==> src/rtl/sersub_pkg.sv <==
// Shared types and constants for the serial nibble subtractor.
package sersub_pkg;

  localparam int NIBBLE_W = 4;

  typedef enum logic [1:0] {
    IDLE = 2'd0,
    RUN  = 2'd1,
    DONE = 2'd2
  } sersub_state_t;

  // Width of the nibble index register for a given slice count.
  function automatic int idx_w(input int nibbles);
    return $clog2(nibbles);
  endfunction

endpackage

==> src/rtl/nibble_sub_cell.sv <==
// Combinational 4-bit subtractor slice: {bout, d} = a - b - bin.
module nibble_sub_cell
  import sersub_pkg::*;
(
  input  logic [NIBBLE_W-1:0] a,
  input  logic [NIBBLE_W-1:0] b,
  input  logic                bin,
  output logic [NIBBLE_W-1:0] d,
  output logic                bout
);

  logic [NIBBLE_W:0] res_s;

  // A 5-bit subtract; the top bit wraps to 1 exactly when a borrow is needed.
  always_comb begin
    res_s = {1'b0, a} - {1'b0, b} - {{NIBBLE_W{1'b0}}, bin};
  end

  assign d    = res_s[NIBBLE_W-1:0];
  assign bout = res_s[NIBBLE_W];

endmodule

==> src/rtl/serial_nibble_subtractor.sv <==
// Serial multi-word subtractor: diff = (a - b - bin) mod 2^W, one nibble per
// cycle, with valid/ready handshakes on both sides.
// Optional feature: define SERSUB_OVF_EN to add the signed-overflow output ovf.
module serial_nibble_subtractor
  import sersub_pkg::*;
#(
  parameter int NIBBLES = 4
) (
  input  logic                       clk,
  input  logic                       rst_n,
  input  logic                       in_valid,
  output logic                       in_ready,
  input  logic [NIBBLE_W*NIBBLES-1:0] a,
  input  logic [NIBBLE_W*NIBBLES-1:0] b,
  input  logic                       bin,
  output logic                       out_valid,
  input  logic                       out_ready,
  output logic [NIBBLE_W*NIBBLES-1:0] diff,
  output logic                       bout
`ifdef SERSUB_OVF_EN
  ,
  output logic                       ovf
`endif
);

  localparam int W     = NIBBLE_W * NIBBLES;
  localparam int IDX_W = idx_w(NIBBLES);
  localparam logic [IDX_W-1:0] LAST_IDX = IDX_W'(NIBBLES - 1);

  sersub_state_t       state_r;
  logic [W-1:0]        a_r;
  logic [W-1:0]        b_r;
  logic                borrow_r;
  logic [IDX_W-1:0]    idx_r;
  logic [W-1:0]        diff_r;
  logic                bout_r;
  logic [NIBBLE_W-1:0] d_s;
  logic                bnext_s;
`ifdef SERSUB_OVF_EN
  logic                ovf_r;
`endif

  // Operand registers shift right each RUN cycle, so the cell always sees nibble i.
  nibble_sub_cell u_cell (
    .a    (a_r[NIBBLE_W-1:0]),
    .b    (b_r[NIBBLE_W-1:0]),
    .bin  (borrow_r),
    .d    (d_s),
    .bout (bnext_s)
  );

  // FSM, operand/index registers and result registers.
  always_ff @(posedge clk) begin
    if (!rst_n) begin
      state_r  <= IDLE;
      a_r      <= {W{1'b0}};
      b_r      <= {W{1'b0}};
      borrow_r <= 1'b0;
      idx_r    <= {IDX_W{1'b0}};
      diff_r   <= {W{1'b0}};
      bout_r   <= 1'b0;
`ifdef SERSUB_OVF_EN
      ovf_r    <= 1'b0;
`endif
    end else begin
      case (state_r)
        IDLE: begin
          if (in_valid) begin
            a_r      <= a;
            b_r      <= b;
            borrow_r <= bin;
            idx_r    <= {IDX_W{1'b0}};
            state_r  <= RUN;
          end else begin
            state_r  <= IDLE;
          end
        end
        RUN: begin
          diff_r[int'(idx_r)*NIBBLE_W +: NIBBLE_W] <= d_s;
          borrow_r <= bnext_s;
          a_r      <= a_r >> NIBBLE_W;
          b_r      <= b_r >> NIBBLE_W;
          if (idx_r == LAST_IDX) begin
            bout_r  <= bnext_s;
`ifdef SERSUB_OVF_EN
            // On the last slice the low nibble of the shifted operands holds the MSBs.
            ovf_r   <= (a_r[NIBBLE_W-1] ^ b_r[NIBBLE_W-1]) &
                       (a_r[NIBBLE_W-1] ^ d_s[NIBBLE_W-1]);
`endif
            state_r <= DONE;
          end else begin
            idx_r   <= idx_r + {{(IDX_W-1){1'b0}}, 1'b1};
          end
        end
        DONE: begin
          if (out_ready) begin
            state_r <= IDLE;
          end else begin
            state_r <= DONE;
          end
        end
        default: begin
          state_r <= IDLE;
        end
      endcase
    end
  end

  assign in_ready  = (state_r == IDLE);
  assign out_valid = (state_r == DONE);
  assign diff      = diff_r;
  assign bout      = bout_r;
`ifdef SERSUB_OVF_EN
  assign ovf       = ovf_r;
`endif

endmodule

==> config.mk <==
export PLATFORM = asap7
export DESIGN_NAME = serial_nibble_subtractor
export DESIGN_NICKNAME = d
export VERILOG_FILES = /design/src/rtl/sersub_pkg.sv /design/src/rtl/nibble_sub_cell.sv /design/src/rtl/serial_nibble_subtractor.sv
export SDC_FILE = /design/constraint.sdc
export NUM_CORES = 1
export LEC_CHECK = 0
export BUFFER_PORTS_ARGS = -buffer_cell BUFx2_ASAP7_75t_R
export CAP_MARGIN = 0
export CORE_MARGIN = 2
export CORE_UTILIZATION = 35
export CORNER = TC
export CTS_CLUSTER_SIZE = 14
export DETAILED_ROUTE_END_ITERATION = 10
export PLACE_DENSITY = 0.59
export SETUP_SLACK_MARGIN = 2.0
export SYNTH_ARGS = -nofsm -noshare
export SYNTH_HDL_FRONTEND = slang
export SYNTH_SLANG_ARGS = --single-unit
==> constraint.sdc <==
# times in ps, capacitances in fF
create_clock -name clk -period 290 [get_ports clk]
set_clock_uncertainty 15 [all_clocks]
set_input_delay 29 -clock clk [delete_from_list [all_inputs] [get_ports clk]]
set_output_delay 29 -clock clk [all_outputs]
set_load 5 [all_outputs]
==> results.md, run 1 <==
* DIE HEIGHT at 14.6 um
* Setup WS post-layout at -17.6 ps
* GP Congestion at 0.528
* FILL cells at approximately 580
* IO Port Bufs at 55
* Clock Root Buffer: BUFx2
* Crit. End Element: flip-flop
* Post-route ant nets at 0
* CORE AREA at 109 um2
* Worst Max-Slew Pin Slew at roughly 160 ps
* CP cell instances: INVx1 > FAx1 > INVx1 > FAx1 > FAx1 > XNOR2x2 > XNOR2x2 > OA211x2
* Vias in the first global route at 2764
* Fin nets at 438
* Drt wl/cell at 1.70 um
* Final wirelength at 807 um
* Setup tns final at -84.8 ps
* RSZ-0062 raised after global routing: true
* Fin cells at roughly 480
* Data arrival, critical path at 338 ps
* Total chip power at 483 uW
* GRT Residual Overflow at 0
* Worst R2R Setup Slack at -18 ps
* Clock-pin slew on the worst setup and hold paths at 47 ps
* CP peak stage delay at 62 ps
* Initial core utilization at 0.365
* Crit-path max FO at 4
* Synth Area per Inst at 0.126 um2
* Status: finished, violations left
* Launching point of the worst reg2reg path: a_r[0]
* Final setup vio count at 6
* Drt first pass iters at 2
* Crit path to: diff[7]
* TritonCTS clock tree: done
* Global-route wire length before repair at 1310 um
* Iteration-0 DRC Markers at 74
* Pins Over Slew Limit at 0
* Max-cap violation count at 0
* Detailed-route via count at 2965
* Hold Vio Cnt, Final at 0
* PwrDens at 10200 mW/mm2
* Peak VDD IR at 3140 uV
* Worst R2R Path Depth at 8
* IO Pins at 56
* Post-layout min period at 308 ps
* Synthesized flop and latch total at 54
* Critical Path Source: a_r[0]
* Clock H-tree levels at 2
* Rel. slew slack at 0.492
* Most common cell after layout, fill and taps aside: BUFx2
* Synth-to-Final Area Change at 19.0%
* Worst hold path type: input pin to flip-flop
* FF-to-FF End: diff[7]
* Fmax at 3250 MHz
* Final period utilization at 1.06
* Clock sink count at 54
* Critical setup path kind: flip-flop to flip-flop
* Worst hold margin at 2.96 ps
* Layout Utilization at 0.434
* Die Wd at about 15 um
* Synth warn at 1
* Row cnt at 38
* Fraction of layout cells with a size suffix above 1 at 0.446
* Total Routing Usage GR at 0.0458
* Clk Latency, worst-skew pair at ~59 ps
* Pin count of the biggest net entering global routing at 54
* Syn Nets at between 300 and 400
* Inst Count DP at 429
* TritonCTS buffer count at 5
* Clock Path Buffers at 2
* Area of the multi-input gates at 18.2 um2
* Sequential element share of the synthesized area at 0.398
* Most frequent CP cell: FAx1
* # diodes at 0
* Most frequent cells in the layout: BUFx2, INVx1, DFFHQNx1
* Critical Path Start Type: flip-flop
* Pleak at 0.0406 uW
* Vias per inst at 6.24
* Failing checks: negative setup slack
* Worst path required time at 321 ps
* CP max stage cell: DFFHQNx1
* Cell area after synthesis at just under 40 um2
* Register area at 15.8 um2
* Synth cell types at 26
* Die footprint at 214 um2
* Cells after Synth at 314
* DRC Markers at 0
* DP HPWL at 561 um
==> state kept, by name, indices dropped and copies added, names as in the netlist <==
name      cells
a_r          16
b_r          16
borrow_r      1
bout          1
diff         16
idx_r         2
state_r       2
==> worst min-delay path by stage <==
stage | startpoint | endpoint | slack, ps | cells past startpoint
3_3_place_gp | out_ready | state_r[1] | 43 | 3
2_1_floorplan | out_ready | state_r[1] | 27 | 2
3_5_place_dp | out_ready | state_r[1] | 44 | 3
6_report | b[14] | b_r[14] | 3 | 4
5_1_grt | b[14] | b_r[14] | 1 | 4
4_1_cts | b[13] | b_r[13] | 0.8 | 4
==> where the power goes <==
part	total (uW)	switching [uW]	leakage (uW)	internal (uW)
sequential	251	12.5	0.0122	238
clock	110	68.1	0.000853	41.7
combinational	122	57.1	0.0276	64.9
==> final cells by class <==
cell class | instances | area share
Inverter | 55 | 0.0526
Tap cell | 76 | 0.0470
Multi-Input combinational cell | 180 | 0.386
Clock buffer | 8 | 0.0161
Sequential cell | 54 | 0.334
Timing Repair Buffer | 102 | 0.164
==> layer usage <==
metal / track usage / wire (um)
M2: 0.104 / 333
M3: 0.0882 / 376
M4: 0.0142 / 56
M5: 0.0173 / 40
M6: 0 / 0
M7: 0 / 0
==> repair_timing <==
item / in CTS / in global routing
endpoints found under the hold margin: 33 / 1
hold buffers: 34 / 1
pin swaps: 1 / 0
resized for setup: 0 / 1
setup buffers: 1 / 2
endpoints found under the setup margin: 10 / 33
gates cloned: 0 / 0
==> synthesized netlist by cell type (all sizes together) <==
cell type	n	area share
AND3	26	0.057
DFFHQN	54	0.40
BUF	25	0.081
NOR2	1	0.0022
AOI21	1	0.0029
AOI211	1	0.0044
AND2	14	0.032
XNOR2	2	0.0081
AO32	9	0.027
NAND2	42	0.093
AO21	26	0.057
AO221	2	0.0074
OA211	42	0.12
OA21	4	0.010
OR4	4	0.010
OR3	1	0.0022
INV	55	0.063
OR2	1	0.0022
FA	3	0.015
MAJ	1	0.0033
==> through the flow <==
stage,worst slack (ps),cell area [um2]
2_1_floorplan,-11.0,39.6
3_3_place_gp,-12.9,43.6
3_5_place_dp,-15.1,43.6
4_1_cts,-18.5,46.9
5_1_grt,-24.8,47.1
6_report,-17.6,47.1
==> worst max-delay path, delay by kind of cell, from the launching register on <==
family | cells | cell delay [ps]
AO/OA/AOI/OAI | 1 | 27
XOR/XNOR | 2 | 73
adder cells (fa/ha/maj) | 3 | 80
buffers and inverters | 2 | 36
flip-flops | 1 | 62
==> logic make-up (layout without fill, tap and decap cells) <==
kind of cell / Yosys count / after routing / synth area share
and+or+nand+nor: 89 / 89 / 0.200
AOI/OAI and AO/OA: 85 / 85 / 0.233
buffers and inverters: 80 / 165 / 0.143
DFF: 54 / 54 / 0.398
adders and majority gates: 4 / 4 / 0.0188
xor gates and xnor gates: 2 / 2 / 0.00810
No activity file was read; power rests on OpenSTA's default activity.
==> run 2: changes to the inputs <==
- GPL_TIMING_DRIVEN: not set -> 0
==> run 2 against run 1 <==
  * The flow still finishes with violations (negative setup slack)
  * Count of clock-buffer cells in the layout is 1 lower
  * Non-clock buffer count increased by 24
  * Combinational power is 14% higher
  * Worst hold slack improved by 0.45 ps
  * Flip-flop and latch count unchanged
  * Clock power grew 17%
  * Critical path type unchanged
  * Critical endpoint is now diff[11]
==> results.md, run 2 (synthesis results as in run 1) <==
* Status: finished, violations left
* Failing checks: negative setup slack
* Row cnt at 38
* Pleak at 0.0454 uW
* WL M3 at 392 um
* Reg power frac at 0.482
* Detailed-route via count at 3027
* Clock power frac at 0.249
* Final setup vio count at 9
* Pin count of the biggest net entering global routing at 17
* Die Wd at 14.6 um
* CP max stage cell: DFFHQNx1
* Max-cap violation count at 0
* Sw Pwr at 146 uW
* Vias in the first global route at 2808
* TritonCTS buffer count at 5
* Worst Max-Slew Pin Slew at roughly 71 ps
* Initial core utilization at 0.365
* Post-layout min period at slightly above 300 ps
* Iteration-0 DRC Markers at 62
* Total chip power at 517 uW
* Drt wl/cell at 1.76 um
* M2 Wirelength at 378 um
* Peak VDD IR at 2950 uV
* Worst hold path type: input pin to flip-flop
* Drt first pass iters at 3
* DIE HEIGHT at 14.6 um
* Inst Count DP at 445
* DRC Markers at 0
* Top layer in use: M5
* IO Pins at 56
* Most frequent cells in the layout: BUFx2, DFFHQNx1, INVx1
* Most common cell after layout, fill and taps aside: BUFx2
* PwrDens at 10300 mW/mm2
* Rel. slew slack at 0.777
* GP Congestion at between 0.5 and 0.6
* Hold Vio Cnt, Final at 0
* Post-route ant nets at 0
* Fin nets at 462
* TritonCTS clock tree: done
* RSZ-0062 raised after global routing: true
* Clock Root Buffer: BUFx2
* Clock Path Buffers at 2
* Vias per inst at 6.07
* M4 WL post-DR at between 50 and 60 um
* Net Sw Frac at 0.283
* IO Port Bufs at 55
* Fmax at 3220 MHz
* GRT Residual Overflow at 0
* Internal power component at 371 uW
* Crit-path max FO at 4
* Data arrival, critical path at 346 ps
* Fin cells at approximately 500
* Global-route wire length before repair at ~1400 um
* Clock sink count at 54
* CP cell instances: FAx1 > INVx1 > FAx1 > FAx1 > XNOR2x2 > XNOR2x2 > OA211x2
* Worst path required time at 325 ps
* Worst hold margin at between 3 and 4 ps
* Synth-to-Final Area Change at 26.7%
* Most frequent CP cell: FAx1
* Comb power frac at 0.268
* Fraction of layout cells with a size suffix above 1 at 0.475
* # diodes at 0
* CP peak stage delay at 73 ps
* Pins Over Slew Limit at 0
* Final period utilization at 1.07
* Clock H-tree levels at 2
* Final wirelength at 878 um
* Setup WS post-layout at -20.9 ps
* Clock-pin slew on the worst setup and hold paths at 49 ps
* Critical setup path kind: flip-flop to flip-flop
* Critical Path Start Type: flip-flop
* Crit. End Element: flip-flop
* DP HPWL at 643 um
* Clk Latency, worst-skew pair at a little over 60 ps
* Total Routing Usage GR at 0.0492
* CORE AREA at 109 um2
* Die footprint at roughly 210 um2
[run 2: layout make-up]
| class | count | area [um2] |
|---|---|---|
| Clock buffer | 7 | 0.875 |
| Clock inverter | 1 | 0.0729 |
| Timing Repair Buffer | 101 | 7.41 |
| Multi-Input combinational cell | 180 | 18.2 |
| Buffer | 25 | 3.19 |
| Fill cell | 589 | 58.4 |
| Inverter | 55 | 2.49 |
| Tap cell | 76 | 2.22 |
| Sequential cell | 54 | 15.7 |
[run 2: per-stage QoR]
stage	TNS (ps)	utilization	instance area, um2	worst slack [ps]
finish	-127	0.462	50.2	-20.9
floorplan	-65.0	-	39.6	-11.0
detailed placement	-248	0.422	45.8	-39.4
global placement	-253	0.422	45.8	-43.3
CTS	-148	0.458	49.7	-24.3
global route	-224	0.462	50.2	-29.4
[run 2: critical path, delay by kind of cell (launching register included)]
family | cells | cell delay, ps
AO/OA/AOI/OAI | 1 | 28
XOR/XNOR | 2 | 74
flip-flops | 1 | 73
buffers and inverters | 1 | 18
adder cells (fa/ha/maj) | 3 | 93
[run 2: power by group through the flow]
stage	combinational [uW]	sequential, uW	clock [uW]
final	139	250	129
after CTS	138	250	131
after floorplan	101	259	0
after global placement	124	260	0
after detailed placement	125	260	0
after global routing	146	251	138
[run 2: path summary, 6_finish.rpt]
path / from / to / slack (ps) / cells past startpoint
worst max-delay path: b_r[0] / diff[11] / -21 / 7
worst min-delay path: a[15] / a_r[15] / 3 / 4
worst max register to register: b_r[0] / diff[11] / -21 / 7
worst min register to register: b_r[14] / b_r[14] / 64 / 3
[run 2: per-layer routing]
metal,vias up,global-route usage
M7,-,0
M6,0,0
M5,0,0.0215
M4,37,0.0146
M3,125,0.0931
M2,1608,0.112
M1,1257,-
[run 2: timing repair]
item / in CTS / in global routing
resized for setup: 0 / 1
hold buffers: 37 / 6
pin swaps: 3 / 1
endpoints found under the hold margin: 36 / 6
setup endpoints to repair: 10 / 10
setup buffers: 3 / 0
